[src/rtl/mant_normalize_pkg.sv]
// mant_normalize_pkg: shared FP adder widths and significand bit positions.
package mant_normalize_pkg;
    localparam int EXP_WIDTH  = 8;
    localparam int MANT_WIDTH = 23;
    localparam int SUM_WIDTH  = MANT_WIDTH + 5;
    localparam int CARRY_BIT  = 27;
    localparam int HIDDEN_BIT = 26;
    localparam int STICKY_BIT = 0;
endpackage

[src/rtl/mant_normalize_lzc27.sv]
// lzc27: leading-zero count of a 27-bit vector; an all-zero input yields 27.
module lzc27 (
    input  logic [26:0] d,
    output logic [4:0]  cnt
);
    always_comb begin
        cnt = 5'd27;
        for (int i = 0; i < 27; i++)
            if (d[i]) cnt = 5'(26 - i);
    end
endmodule

[src/rtl/mant_normalize.sv]
// mant_normalize: two-stage significand normalizer with valid/ready backpressure.
// NORM_STICKY_EN folds the dropped sticky bit into bit 0 on a right shift.
module mant_normalize
    import mant_normalize_pkg::*;
#(
    parameter int EXP_WIDTH  = mant_normalize_pkg::EXP_WIDTH,
    parameter int MANT_WIDTH = mant_normalize_pkg::MANT_WIDTH,
    parameter int SUM_WIDTH  = MANT_WIDTH + 5
) (
    input  logic                 clk,
    input  logic                 rst_n,
    input  logic                 in_valid,
    output logic                 in_ready,
    input  logic                 in_sign,
    input  logic [EXP_WIDTH-1:0] in_exp,
    input  logic [SUM_WIDTH-1:0] in_sum,
    output logic                 out_valid,
    input  logic                 out_ready,
    output logic                 out_sign,
    output logic [EXP_WIDTH-1:0] exp_adjust_pre,
    output logic [5:0]           normalizeAmt,
    output logic                 right_shift,
    output logic [SUM_WIDTH-1:0] out_mant,
    output logic                 out_zero
);
    logic                 s1_valid, s1_sign, s1_zero;
    logic [EXP_WIDTH-1:0] s1_exp;
    logic [SUM_WIDTH-1:0] s1_sum;
    logic [4:0]           s1_lzc, lzc;
    logic                 s1_adv, s2_adv;

    assign s2_adv   = !out_valid | out_ready;
    assign s1_adv   = !s1_valid | s2_adv;
    assign in_ready = s1_adv;

    lzc27 u_lzc (.d(in_sum[HIDDEN_BIT:0]), .cnt(lzc));

    always_ff @(posedge clk or negedge rst_n) begin
        if (!rst_n) begin
            s1_valid <= 1'b0;
            s1_sign  <= 1'b0;
            s1_zero  <= 1'b0;
            s1_exp   <= '0;
            s1_sum   <= '0;
            s1_lzc   <= '0;
        end else if (s1_adv) begin
            s1_valid <= in_valid;
            if (in_valid) begin
                s1_sign <= in_sign;
                s1_zero <= in_sum == '0;
                s1_exp  <= in_exp;
                s1_sum  <= in_sum;
                s1_lzc  <= lzc;
            end
        end
    end

    logic                 carry, sticky;
    logic [EXP_WIDTH-1:0] lim;
    logic [4:0]           amt;
    logic [SUM_WIDTH-1:0] n_mant;
    logic [5:0]           n_amt;

    assign carry = s1_sum[CARRY_BIT];
    assign lim   = s1_exp - EXP_WIDTH'(1);
    // Clamp so the exponent never drops below 1; the result goes denormal instead.
    assign amt   = (s1_exp == '0) ? 5'd0 : (EXP_WIDTH'(s1_lzc) < lim) ? s1_lzc : lim[4:0];
`ifdef NORM_STICKY_EN
    assign sticky = s1_sum[1] | s1_sum[STICKY_BIT];
`else
    assign sticky = s1_sum[1];
`endif
    assign n_mant = s1_zero ? '0 : carry ? {1'b0, s1_sum[SUM_WIDTH-1:2], sticky} : s1_sum << amt;
    assign n_amt  = s1_zero ? 6'd0 : carry ? 6'd1 : {1'b0, amt};

    always_ff @(posedge clk or negedge rst_n) begin
        if (!rst_n) begin
            out_valid      <= 1'b0;
            out_sign       <= 1'b0;
            exp_adjust_pre <= '0;
            normalizeAmt   <= '0;
            right_shift    <= 1'b0;
            out_mant       <= '0;
            out_zero       <= 1'b0;
        end else if (s2_adv) begin
            out_valid <= s1_valid;
            if (s1_valid) begin
                out_sign       <= s1_sign;
                exp_adjust_pre <= s1_exp;
                normalizeAmt   <= n_amt;
                right_shift    <= !s1_zero & carry;
                out_mant       <= n_mant;
                out_zero       <= s1_zero;
            end
        end
    end
endmodule
[config.mk]
export PLATFORM = ihp-sg13g2
export DESIGN_NAME = mant_normalize
export DESIGN_NICKNAME = d
export VERILOG_FILES = /design/src/rtl/mant_normalize_pkg.sv /design/src/rtl/mant_normalize_lzc27.sv /design/src/rtl/mant_normalize.sv
export SDC_FILE = /design/constraint.sdc
export NUM_CORES = 1
export LEC_CHECK = 0
export ABC_CLOCK_PERIOD_IN_PS = 3400
export BUFFER_PORTS_ARGS = -buffer_cell sg13g2_buf_2
export CORE_ASPECT_RATIO = 1.2
export CORE_MARGIN = 17
export CORE_UTILIZATION = 45
export CTS_CLUSTER_DIAMETER = 100
export DETAILED_ROUTE_END_ITERATION = 7
export GPL_TIMING_DRIVEN = 0
export PLACE_DENSITY_LB_ADDON = 0.12
export REMOVE_ABC_BUFFERS = 1
export SKIP_LAST_GASP = 1
export SLEW_MARGIN = 10
export SYNTH_ARGS = -nofsm -noshare
export SYNTH_HDL_FRONTEND = slang
export SYNTH_SLANG_ARGS = --single-unit
[constraint.sdc]
create_clock -name clk -period 3.4 [get_ports clk]
set_clock_uncertainty 0.05 [all_clocks]
set_input_delay 0.51 -clock clk [delete_from_list [all_inputs] [get_ports clk]]
set_output_delay 0.51 -clock clk [all_outputs]
set_load 0.05 [all_outputs]
; ---- Word level (Yosys, flattened, before mapping)
; Cells that the tools add are included.
[word_totals]
in_bits = 41
output_inout_bits = 47
ff_bits = 90
[classes]
n_lt_le_gt_ge = 1
n_mux = 33
bitwise = 3
n_reduce_logical = 7
add_sub_neg = 1
shifts = 1
[op_table]
columns = operator, count
row1 = $mux W5, 20
row2 = $mux W28, 2
row3 = $mux W4, 8
row4 = $logic_not A28 Y1, 1
row5 = $shl A28 B5 Y28, 1
row6 = $logic_not A8 Y1, 1
row7 = $lt A5 B8 Y1, 1
row8 = $sub A8 B1 Y8 const B, 1
row9 = $mux W2, 2
row10 = $reduce_and A2 Y1, 2
row11 = $logic_not A1 Y1, 3
row12 = $or A1 B1 Y1, 2
row13 = $and A1 B1 Y1, 1
row14 = $mux W1, 1

; ---- Logic depth before layout (Yosys ltp)
; Gate-level depths: netlist of the first run.
[depth]
ltp_word = 27
mapped_depth = 15
mapped_depth_nobuf = 10

; ---- By module
; A second synthesis of the first run with hierarchy kept.
[unflattened]
hier_cells = 570
hier_area_um2 = 10499.3
[by_module_without_submodules]
columns = mod, seq_area_each_um2, cells_per_inst, area_each_um2, instances
row1 = mant_normalize, 4360.0, 512, 9956.8, 1
row2 = lzc27, 0.0, 58, 542.5, 1

; ---- Least setup slack after synthesis of the first run
; No wires, ideal clock.
[synth_timing]
path_kind = flip-flop to flip-flop
start = register s1_exp[0]
end = register out_mant[27]
slack_ns = 1.355
arrival_time_ns = 1.869
period_less_slack_ns = 2.045
setup_ns = 0.126
path_stages_with_launch = 14
cell_sequence = dfrbpq_1 > buf_8 > nor4_2 > a21oi_1 > or4_1 > a21o_1 > buf_8 > mux2_1 > buf_8 > mux2_2 > mux4_1 > mux2_1 > a221oi_1 > a21oi_1
[synth_via]
elab_chain_cells = 7
[synth_lines]
columns = element, line_no
row1 = start: declaration, mant_normalize.sv:27  ; logic [EXP_WIDTH-1:0] s1_exp;
row2 = start signal: assignment, mant_normalize.sv:51  ; s1_exp <= in_exp;
row3 = $sub A8 B1 Y8, mant_normalize.sv:65  ; assign lim = s1_exp - EXP_WIDTH'(1);
row4 = $lt A5 B8 Y1, mant_normalize.sv:67  ; assign amt = (s1_exp == '0) ? 5'd0 : (EXP_WIDTH'(s1_lzc) < lim) ? s1_lzc : lim[4:0];
row5 = $mux W5, mant_normalize.sv:67
row6 = $mux W5 *, mant_normalize.sv:67
row7 = $shl A28 B5 Y28 *, mant_normalize.sv:73  ; assign n_mant = s1_zero ? '0 : carry ? {1'b0, s1_sum[SUM_WIDTH-1:2], sticky} : s1_sum << amt;
row8 = $mux W28 * (2 in series), mant_normalize.sv:73
row9 = end signal: assignment, mant_normalize.sv:92  ; out_mant <= n_mant;
row10 = end: declaration, mant_normalize.sv:23  ; output logic [SUM_WIDTH-1:0] out_mant,
; Mark *: on every way between the ends. The rest lies on a longest branch, timed or not.
; A chain may end at the register's enable or synchronous reset.

; ---- Worst setup path in the final report of the first run
[layout_timing]
start = register s1_exp[0]
end = register out_mant[26]
; Same word-level chain as after synthesis.

==> impl_metrics.tcl, run 1 <==
set metrics [dict create \
    status "finished with violations" \
    failed_checks "fanout limit" \
    cp.required_ns 3.53 \
    yosysWarningCount 1 \
    slew_headroom_pct 81.9 \
    crit_path_frequent_cell "buf_1" \
    numCtsBuffers 17 \
    maxCapViolations 0 \
    fillerInstances 1345 \
    fin_crit_ns 3.16 \
    final_area_um2 12500 \
    fmax_mhz 317 \
    grt_pass1_vias 5575 \
    tapCellCount 0 \
    drive_above_1_share_pct 13.9 \
    hold_class "reg2reg" \
    grt.total_usage_pct 9.65 \
    ys_ff_latch 89 \
    worst_pin_slew_ns 0.455 \
    ioPinCount 88 \
    portBuffers 86 \
    dpl_cell_area_um2 11700 \
    viasPerCell 7.13 \
    ir_drop_mv 3.11 \
    synth_cell_types 33 \
    grt-ovfl-total 0 \
    synth_area_um2 11100 \
    path_class "reg2reg" \
    period_share_pct 92.9 \
    hold_viol_final 0 \
    cts_tree "done" \
    drv_slew 0 \
    clk_pin_slew_ns 0.03 \
    metal4_length_mm 1.86 \
    setup-violations-final 0 \
    final_common_cell "mux2_1" \
    final_cell_mix "93 x mux2_1, 89 x dfrbpq_1, 86 x buf_2" \
    wl_per_cell_um 34.0 \
    drt_iter0_markers 387 \
    drt-total-wl_mm 26.2 \
    leakagePower_nw 775 \
    place_ws_ns 0.229 \
    initial_core_util_pct 46.6 \
    finalWorstSetupSlack_ns 0.242 \
    grt_max_degree 17 \
    crit_path_cell_trace "buf_1 -> or3_1 -> mux2_1 -> a221oi_1 -> a21o_1 -> buf_1 -> mux2_1 -> buf_1 -> buf_1 -> buf_1 -> a21oi_2 -> a221oi_1 -> o21ai_1 -> nor4_1 -> a21o_1" \
    root_buffer "buf_8" \
    synth_ff_type "dfrbpq_1" \
    gp_congestion 0.508 \
    power_density_nw_per_um2 305 \
    grt_pass1_wl_mm 39.7 \
    die_h_um 206 \
    fp.dieW_um 177 \
    clk_path_buf_depth 2 \
    htree_levels 4 \
    metal3_length_mm 11.2 \
    startpoint_type "flop" \
    path_delay_family "buffers and inverters" \
    coreArea_um2 23700 \
    dp.cells 747 \
    slowest_delay_ns 0.31 \
    metal2Wirelength_mm 13.1 \
    routed-via-count 5499 \
    cts_setup_buffers 0 \
    path_max_fanout 8 \
    die-area_um2 36400 \
    synth_cells 649 \
    diodes 0 \
    fin_cells 771 \
    insertion_delay_ns 0.30 \
    cpMaxStageDelayCell "a221oi_1" \
    end_kind "flop" \
    ctsHoldBuffers 0 \
    dr.pass1.iters 5 \
    ys_seq_area_share_pct 39.4 \
    dp_hpwl_mm 20.9 \
    critical_path_buf_inv_count 5 \
    antenna_left 0 \
    rsz0062_at_grt "no" \
    worstPathArrival_ns 3.29 \
    cts_resized 0 \
    drc 0 \
    drv_fanout 1 \
    cts_sinks 89 \
    num-nets-final 807 \
    postSynthAreaPerCell_um2 17.0 \
    areaGrowthSynthToFinish_pct 13.3 \
    num_rows 44 \
    antenna_found_initial 0 \
]
## flip-flops by register name (all words and copies together), names as in the netlist, 5 cells and up
signal / flops
normalizeAmt: 5
out_mant: 28
s1_lzc: 5
s1_exp: 8
exp_adjust_pre: 8
s1_sum: 28
## synth_stat cells (15+ instances only)
cell type / count / area (um2)
mux4_1: 23 / 876
nand2_1: 66 / 479
nand3_1: 36 / 327
mux2_1: 93 / 1690
and2_1: 20 / 181
a221oi_1: 25 / 363
a21oi_1: 33 / 299
buf_1: 44 / 319
nor2b_1: 15 / 136
inv_1: 32 / 174
dfrbpq_1: 89 / 4360
nor2_1: 21 / 152
a22oi_1: 20 / 217
o21ai_1: 34 / 308
## stage by stage
stage          setup TNS (ns)  total power [mW]  util (%)  hold slack, ns
2_1_floorplan               0              2.47         -           0.232
3_3_place_gp            -4.45              2.77      47.0           0.223
3_5_place_dp                0              2.79      49.5           0.230
4_1_cts                     0              3.84      52.8           0.238
5_1_grt                     0              3.97      52.8           0.250
6_report                    0              3.83      52.8           0.234
## tightest hold or removal path, stage by stage, from the launching register on
cell and delay (ns):
dfrbpq_1 0.17, nand2_1 0.03, o21ai_1 0.04
## where the power goes
part / internal [mW] / total, mW / switching, mW
Combinational: 0.417 / 1.03 / 0.611
Clock: 0.710 / 1.04 / 0.335
Sequential: 1.65 / 1.75 / 0.105
## path summary, 6_finish.rpt
check / startpoint / endpoint / slack (ns) / depth (start not counted)
max reg2reg: s1_exp[0]$_DFFE_PN0P_ / out_mant[26]$_DFFE_PN0P_ / 0.24 / 15
min: exp_adjust_pre[4]$_DFFE_PN0P_ / exp_adjust_pre[4]$_DFFE_PN0P_ / 0.23 / 2
min reg2reg: exp_adjust_pre[4]$_DFFE_PN0P_ / exp_adjust_pre[4]$_DFFE_PN0P_ / 0.23 / 2
max in group asynchronous: rst_n / out_mant[21]$_DFFE_PN0P_ / 2.12 / 4
min in group asynchronous: rst_n / s1_sum[9]$_DFFE_PN0P_ / 0.55 / 2
max: s1_exp[0]$_DFFE_PN0P_ / out_mant[26]$_DFFE_PN0P_ / 0.24 / 15
## layout make-up
type                       instances  area, um2  share of cell area, %
clock buffer                      17        749                   5.98
tie                                1       7.26                 0.0580
multi-input combinational        458       5830                   46.5
clock inverter                     7       38.1                  0.304
timing repair buffer             167       1370                   10.9
inverter                          32        174                   1.39
sequential                        89       4360                   34.8
## logic make-up (layout without fill, tap and decap cells)
kind of cell | count (synthesis) | count (layout) | share of synthesized area [%]
muxes | 117 | 117 | 23.4
and+or+nand+nor | 212 | 212 | 16.6
xor gates and xnor gates | 2 | 2 | 0.263
buffers and inverters | 101 | 223 | 7.78
other | 1 | 1 | 0.0657
AOI/OAI and AO/OA | 127 | 127 | 12.5
DFF | 89 | 89 | 39.4
## metal layers
metal / vias to the layer above / GRT usage [%] / share of wire [%]
Metal3: 276 / 14.6 / 43
Metal4: 9 / 0.578 / 7.1
Metal5: - / 0.0585 / 0.21
Metal2: 2555 / 24.5 / 50
Metal1: 2659 / - / -
(Power assumes the default switching activity.)
==> run 2, diff against run 1 <==
--- a/config.mk
+++ b/config.mk
@@ -14,7 +14,7 @@
 export DETAILED_ROUTE_END_ITERATION = 7
 export GPL_TIMING_DRIVEN = 0
 export PLACE_DENSITY_LB_ADDON = 0.12
-export REMOVE_ABC_BUFFERS = 1
+export SKIP_CTS_REPAIR_TIMING = 1
 export SKIP_LAST_GASP = 1
 export SLEW_MARGIN = 10
 export SYNTH_ARGS = -nofsm -noshare
==> run 2 against run 1 <==
The run still ends with fanout limit unresolved. Cell count is 7.0% higher. Non-clock buffer count up 54. Power is 2.1% higher. First-iteration DRC count is 31% higher. Register-to-register slack got worse by 0.09 ns. Fmax decreased by 2.8%. Worst setup slack worse by 0.090 ns. Sequential cell count stayed put. Cell area up 4.7%. Routed wire length increased by 6.2%. Critical path depth rose by 3. Core utilization rose by 2.5 points. Highest routed layer unchanged.
==> impl_metrics.tcl, run 2 (synthesized netlist as in run 1, its figures left out) <==
set metrics [dict create \
    status "finished with violations" \
    failed_checks "fanout limit" \
    intPower_mw 2.82 \
    gp_congestion 0.537 \
    power.switching_mw 1.08 \
    dpl_cell_area_um2 12300 \
    r2r_start "s1_exp[0]$_DFFE_PN0P_" \
    cp.required_ns 3.53 \
    fmax_mhz 308 \
    grt-ovfl-total 0 \
    combPwrFrac_pct 29.1 \
    hold_viol_final 0 \
    path_class "reg2reg" \
    drt_iter0_markers 508 \
    grt_pass1_wl_mm 42.0 \
    clk_path_buf_depth 2 \
    portBuffers 86 \
    insertion_delay_ns 0.31 \
    rsz0062_at_grt "no" \
    holdPathStages 2 \
    antenna_left 0 \
    htree_levels 4 \
    areaGrowthSynthToFinish_pct 18.6 \
    min_from "exp_adjust_pre[1]$_DFFE_PN0P_" \
    die_h_um 206 \
    die-area_um2 36400 \
    postSynthNetCount 690 \
    final_area_um2 13100 \
    fp.dieW_um 177 \
    final_cell_mix "107 x buf_1, 100 x buf_2, 93 x mux2_1" \
    final_common_cell "buf_1" \
    ir_drop_mv 3.97 \
    tapCellCount 0 \
    root_buffer "buf_8" \
    path_max_fanout 8 \
    setup-violations-final 0 \
    coreArea_um2 23700 \
    final_util_pct 55.3 \
    dr.pass1.iters 5 \
    leakagePower_nw 743 \
    drt-total-wl_mm 27.8 \
    cts_tree "done" \
    drv_slew 0 \
    worstPathArrival_ns 3.38 \
    hold_class "reg2reg" \
    ff2ff_path_depth 18 \
    fin_crit_ns 3.25 \
    maxCapViolations 0 \
    drv_fanout 1 \
    numCtsBuffers 17 \
    viasPerCell 6.99 \
    end_kind "flop" \
    worst_pin_slew_ns 0.437 \
    num_rows 44 \
    clockPowerShare_pct 26.8 \
    hold_path_end "exp_adjust_pre[1]$_DFFE_PN0P_" \
    num-nets-final 861 \
    drive_above_1_share_pct 16.4 \
    grt_max_degree 17 \
    power_density_nw_per_um2 298 \
    startpoint_type "flop" \
    reg_top3 "out_mant: 28 flops, s1_sum: 28 flops" \
    clk_pin_slew_ns 0.03 \
    slew_headroom_pct 82.6 \
    diodes 0 \
    period_share_pct 95.5 \
    drc 0 \
    wl_per_cell_um 33.7 \
    routed-via-count 5766 \
    cts_sinks 89 \
    dp_hpwl_mm 22.9 \
    grt.total_usage_pct 10.4 \
    initial_core_util_pct 46.6 \
    timing.rr.end "out_mant[12]$_DFFE_PN0P_" \
    rrSetupSlack_ns 0.15 \
    antenna_found_initial 0 \
    swShare_pct 27.8 \
    ioPinCount 88 \
    pwr-share-seq_pct 44.1 \
    grt_pass1_vias 5848 \
]
-- run 2: cell count changes in the layout (fill, tap and decap cells not counted) --
cell | previous run | this run
buf_1 | 81 | 107
buf_8 | 1 | 8
buf_4 | 0 | 7
buf_2 | 86 | 100
-- run 2: how the worst max path moves through the flow --
stage / startpoint / to / slack (ns) / cells after the start
floorplan: s1_exp[0]$_DFFE_PN0P_ / out_mant[27]$_DFFE_PN0P_ / 1.35 / 13
global placement: s1_exp[0]$_DFFE_PN0P_ / out_mant[26]$_DFFE_PN0P_ / 1.02 / 14
detailed placement: s1_exp[0]$_DFFE_PN0P_ / out_mant[26]$_DFFE_PN0P_ / -0.01 / 18
CTS: s1_exp[0]$_DFFE_PN0P_ / out_mant[26]$_DFFE_PN0P_ / -0.03 / 18
global route: s1_exp[1]$_DFFE_PN0P_ / out_mant[12]$_DFFE_PN0P_ / 0.005 / 19
finish: s1_exp[0]$_DFFE_PN0P_ / out_mant[12]$_DFFE_PN0P_ / 0.15 / 18
-- run 2: final cells by class --
class	instances	area, um2
Fill cell	1341	10600
Tie cell	1	7.26
Clock inverter	7	38.1
Sequential cell	89	4360
Multi-Input combinational cell	458	5830
Inverter	32	174
Clock buffer	17	749
Buffer	69	686
Timing Repair Buffer	152	1260
-- run 2: critical path, stage by stage, from the launching register on --
cell and delay [ns]:
dfrbpq_1 0.19, buf_8 0.08, buf_1 0.16, nor4_2 0.24
a21oi_1 0.07, or4_1 0.22, a21o_1 0.13, buf_8 0.08
buf_1 0.17, mux2_1 0.24, buf_8 0.11, buf_1 0.24
buf_4 0.19, buf_1 0.24, nor2_1 0.13, a22oi_1 0.10
o21ai_1 0.17, a221oi_1 0.21, a22oi_1 0.09
-- run 2: per-stage QoR --
stage / instances / TNS [ns] / hold WS (ns) / power, mW / setup WS [ns]
floorplan: 649 / 0 / 0.232 / 2.50 / 1.35
global placement: 735 / 0 / 0.224 / 2.81 / 1.02
detailed placement: 799 / -0.00951 / 0.233 / 2.86 / -0.00951
CTS: 823 / -0.0312 / 0.241 / 3.91 / -0.0312
global route: 825 / 0 / 0.259 / 4.05 / 0.00496
finish: 825 / 0 / 0.235 / 3.90 / 0.152
-- run 2: layer usage --
metal | GRT usage (%) | share of wire (%) | wire, um
Metal5 | 0 | 0.10 | 29
Metal4 | 0.836 | 7.5 | 2080
Metal3 | 16.2 | 45 | 12500
Metal2 | 25.6 | 48 | 13300
-- run 2: power by group through the flow --
stage          Clock (mW)  Combinational [mW]  Sequential, mW
4_1_cts              1.06                1.12            1.73
3_5_place_dp            0                1.12            1.74
6_report             1.05                1.14            1.72
5_1_grt              1.11                1.21            1.74
2_1_floorplan           0               0.582            1.92
3_3_place_gp            0                1.08            1.73
==> run 3, diff against run 2 <==
--- a/config.mk
+++ b/config.mk
@@ -7,7 +7,7 @@
 export LEC_CHECK = 0
 export ABC_CLOCK_PERIOD_IN_PS = 3400
 export BUFFER_PORTS_ARGS = -buffer_cell sg13g2_buf_2
-export CORE_ASPECT_RATIO = 1.2
+export CORE_ASPECT_RATIO = 1.4
 export CORE_MARGIN = 17
 export CORE_UTILIZATION = 45
 export CTS_CLUSTER_DIAMETER = 100
==> run 3 against run 2 <==
The run still ends with fanout limit unresolved. Register-to-register slack improved by 0.14 ns. Via count up 0.26%. Cell area about the same. Sequential cell count is the same. Sequential power about the same. Worst hold slack got worse by 0.0039 ns. Global-route usage up 0.15 points. Core utilization shrank 0.57 points. Non-clock buffer count shrank 1.
==> impl_metrics.tcl, run 3 (synthesized netlist as in run 1, its figures left out) <==
set metrics [dict create \
    status "finished with violations" \
    failed_checks "fanout limit" \
    tapCellCount 0 \
    initial_core_util_pct 46.2 \
    slew_headroom_pct 82.9 \
    hold_class "reg2reg" \
    drv_fanout 1 \
    end_kind "flop" \
    leakagePower_nw 757 \
    die-area_um2 36500 \
    grt_max_degree 17 \
    startpoint_type "flop" \
    areaGrowthSynthToFinish_pct 18.5 \
    final_cell_mix "104 x buf_1, 102 x buf_2, 93 x mux2_1" \
    drt_iter0_markers 541 \
    fmax_mhz 321 \
    combPwrFrac_pct 29.2 \
    portBuffers 86 \
    fillerInstances 1358 \
    hold_path_end "exp_adjust_pre[0]$_DFFE_PN0P_" \
    grt.total_usage_pct 10.5 \
    critical_path_buf_inv_count 9 \
    crit_path_cell_trace "buf_8 -> buf_1 -> or3_1 -> buf_2 -> mux2_1 -> a221oi_1 -> a21o_1 -> buf_8 -> buf_1 -> mux2_1 -> buf_4 -> buf_1 -> buf_4 -> buf_2 -> a22oi_1 -> mux2_1 -> a221oi_1 -> a21oi_1" \
    period_share_pct 91.5 \
    numCtsBuffers 17 \
    r2r_start "s1_exp[1]$_DFFE_PN0P_" \
    antenna_found_initial 0 \
    pwr-share-seq_pct 44.0 \
    dp.cells 798 \
    worstPathArrival_ns 3.24 \
    num-nets-final 860 \
    drc 0 \
    rsz0062_at_grt "no" \
    antenna_left 0 \
    ir_drop_mv 2.64 \
    swShare_pct 27.9 \
    ff2ff_path_depth 18 \
    grt-ovfl-total 0 \
    viasPerCell 7.02 \
    path_delay_family "buffers and inverters" \
    power_density_nw_per_um2 298 \
    power.switching_mw 1.09 \
    dp_hpwl_mm 23.1 \
    grt_pass1_vias 5798 \
    diodes 0 \
    path_max_fanout 8 \
    grt_pass1_wl_mm 42.3 \
    intPower_mw 2.82 \
    fp.dieW_um 166 \
    final_common_cell "buf_1" \
    wl_per_cell_um 34.1 \
    clk_pin_slew_ns 0.03 \
    insertion_delay_ns 0.30 \
    cpMaxStageDelayCell "mux2_1" \
    slowest_delay_ns 0.24 \
    cts_tree "done" \
    cts_sinks 89 \
    gp_congestion 0.586 \
    root_buffer "buf_8" \
    setup-violations-final 0 \
    fin_cells 824 \
    htree_levels 4 \
    coreArea_um2 24000 \
    num_rows 48 \
    reg_top3 "out_mant: 28 flops, s1_sum: 28 flops" \
    clk_path_buf_depth 2 \
    fin_crit_ns 3.11 \
    routed-via-count 5781 \
    drive_above_1_share_pct 16.6 \
    ioPinCount 88 \
    drv_slew 0 \
    path_class "reg2reg" \
    timing.rr.end "out_mant[22]$_DFFE_PN0P_" \
    drt-total-wl_mm 28.1 \
    worst_pin_slew_ns 0.428 \
    power.total_mw 3.91 \
    timing.setup.tns_ns 0 \
    holdPathStages 2 \
    min_from "exp_adjust_pre[0]$_DFFE_PN0P_" \
    clockPowerShare_pct 26.8 \
    postSynthNetCount 690 \
    maxCapViolations 0 \
    rrSetupSlack_ns 0.29 \
    hold_viol_final 0 \
    die_h_um 219 \
    cp.required_ns 3.52 \
    dr.pass1.iters 5 \
]
## run 3: final cells by class
cell class / instances / area [um2] / area share [%]
plain buffers: 69 / 686 / 5.23
clock buffers: 17 / 749 / 5.72
clock inverters: 7 / 38.1 / 0.291
inverters: 32 / 174 / 1.33
multi-input cells: 458 / 5830 / 44.5
flip-flops and latches: 89 / 4360 / 33.3
tie cells: 1 / 7.26 / 0.0554
repair buffers: 151 / 1260 / 9.62
## run 3: how the worst max path moves through the flow
stage	start	end	slack (ns)	depth (start not counted)
6_report	s1_exp[1]$_DFFE_PN0P_	out_mant[22]$_DFFE_PN0P_	0.29	18
5_1_grt	s1_exp[1]$_DFFE_PN0P_	out_mant[24]$_DFFE_PN0P_	0.06	18
4_1_cts	s1_exp[0]$_DFFE_PN0P_	out_mant[26]$_DFFE_PN0P_	0.005	18
3_5_place_dp	s1_exp[0]$_DFFE_PN0P_	out_mant[26]$_DFFE_PN0P_	0.006	18
3_3_place_gp	s1_exp[0]$_DFFE_PN0P_	out_mant[26]$_DFFE_PN0P_	1.04	14
2_1_floorplan	s1_exp[0]$_DFFE_PN0P_	out_mant[27]$_DFFE_PN0P_	1.35	13
## run 3: metrics by stage
step / hold slack [ns] / setup slack [ns] / area, um2 / util (%)
3_3_place_gp: 0.226 / 1.04 / 11800 / 49.4
3_5_place_dp: 0.227 / 0.00645 / 12300 / 51.3
2_1_floorplan: 0.232 / 1.35 / 11100 / -
6_report: 0.231 / 0.288 / 13100 / 54.7
4_1_cts: 0.237 / 0.00484 / 13100 / 54.6
5_1_grt: 0.257 / 0.0612 / 13100 / 54.7
## run 3: metal layers
metal / GRT usage, % / part of all wire, % / vias to the layer above / routed length [um]
Metal3: 15.0 / 41 / 311 / 11500
Metal1: - / - / 2764 / -
Metal4: 2.28 / 11 / 14 / 3090
Metal5: 0 / 0.14 / - / 40
Metal2: 26.6 / 48 / 2692 / 13500
## run 3: power by group through the flow
| stage | combinational (mW) | clock (mW) | sequential [mW] |
|---|---|---|---|
| 3_5_place_dp | 1.13 | 0 | 1.73 |
| 5_1_grt | 1.22 | 1.10 | 1.74 |
| 3_3_place_gp | 1.08 | 0 | 1.73 |
| 6_report | 1.14 | 1.05 | 1.72 |
| 4_1_cts | 1.13 | 1.06 | 1.72 |
| 2_1_floorplan | 0.582 | 0 | 1.92 |
## run 3: worst reg2reg max path: cells and delay by family (launching register included)
| family | cells | stage delay (ns) |
|---|---|---|
| muxes | 3 | 0.59 |
| DFF | 1 | 0.19 |
| buffers and inverters | 9 | 1.33 |
| and+or+nand+nor | 1 | 0.14 |
| AOI/OAI and AO/OA | 5 | 0.70 |
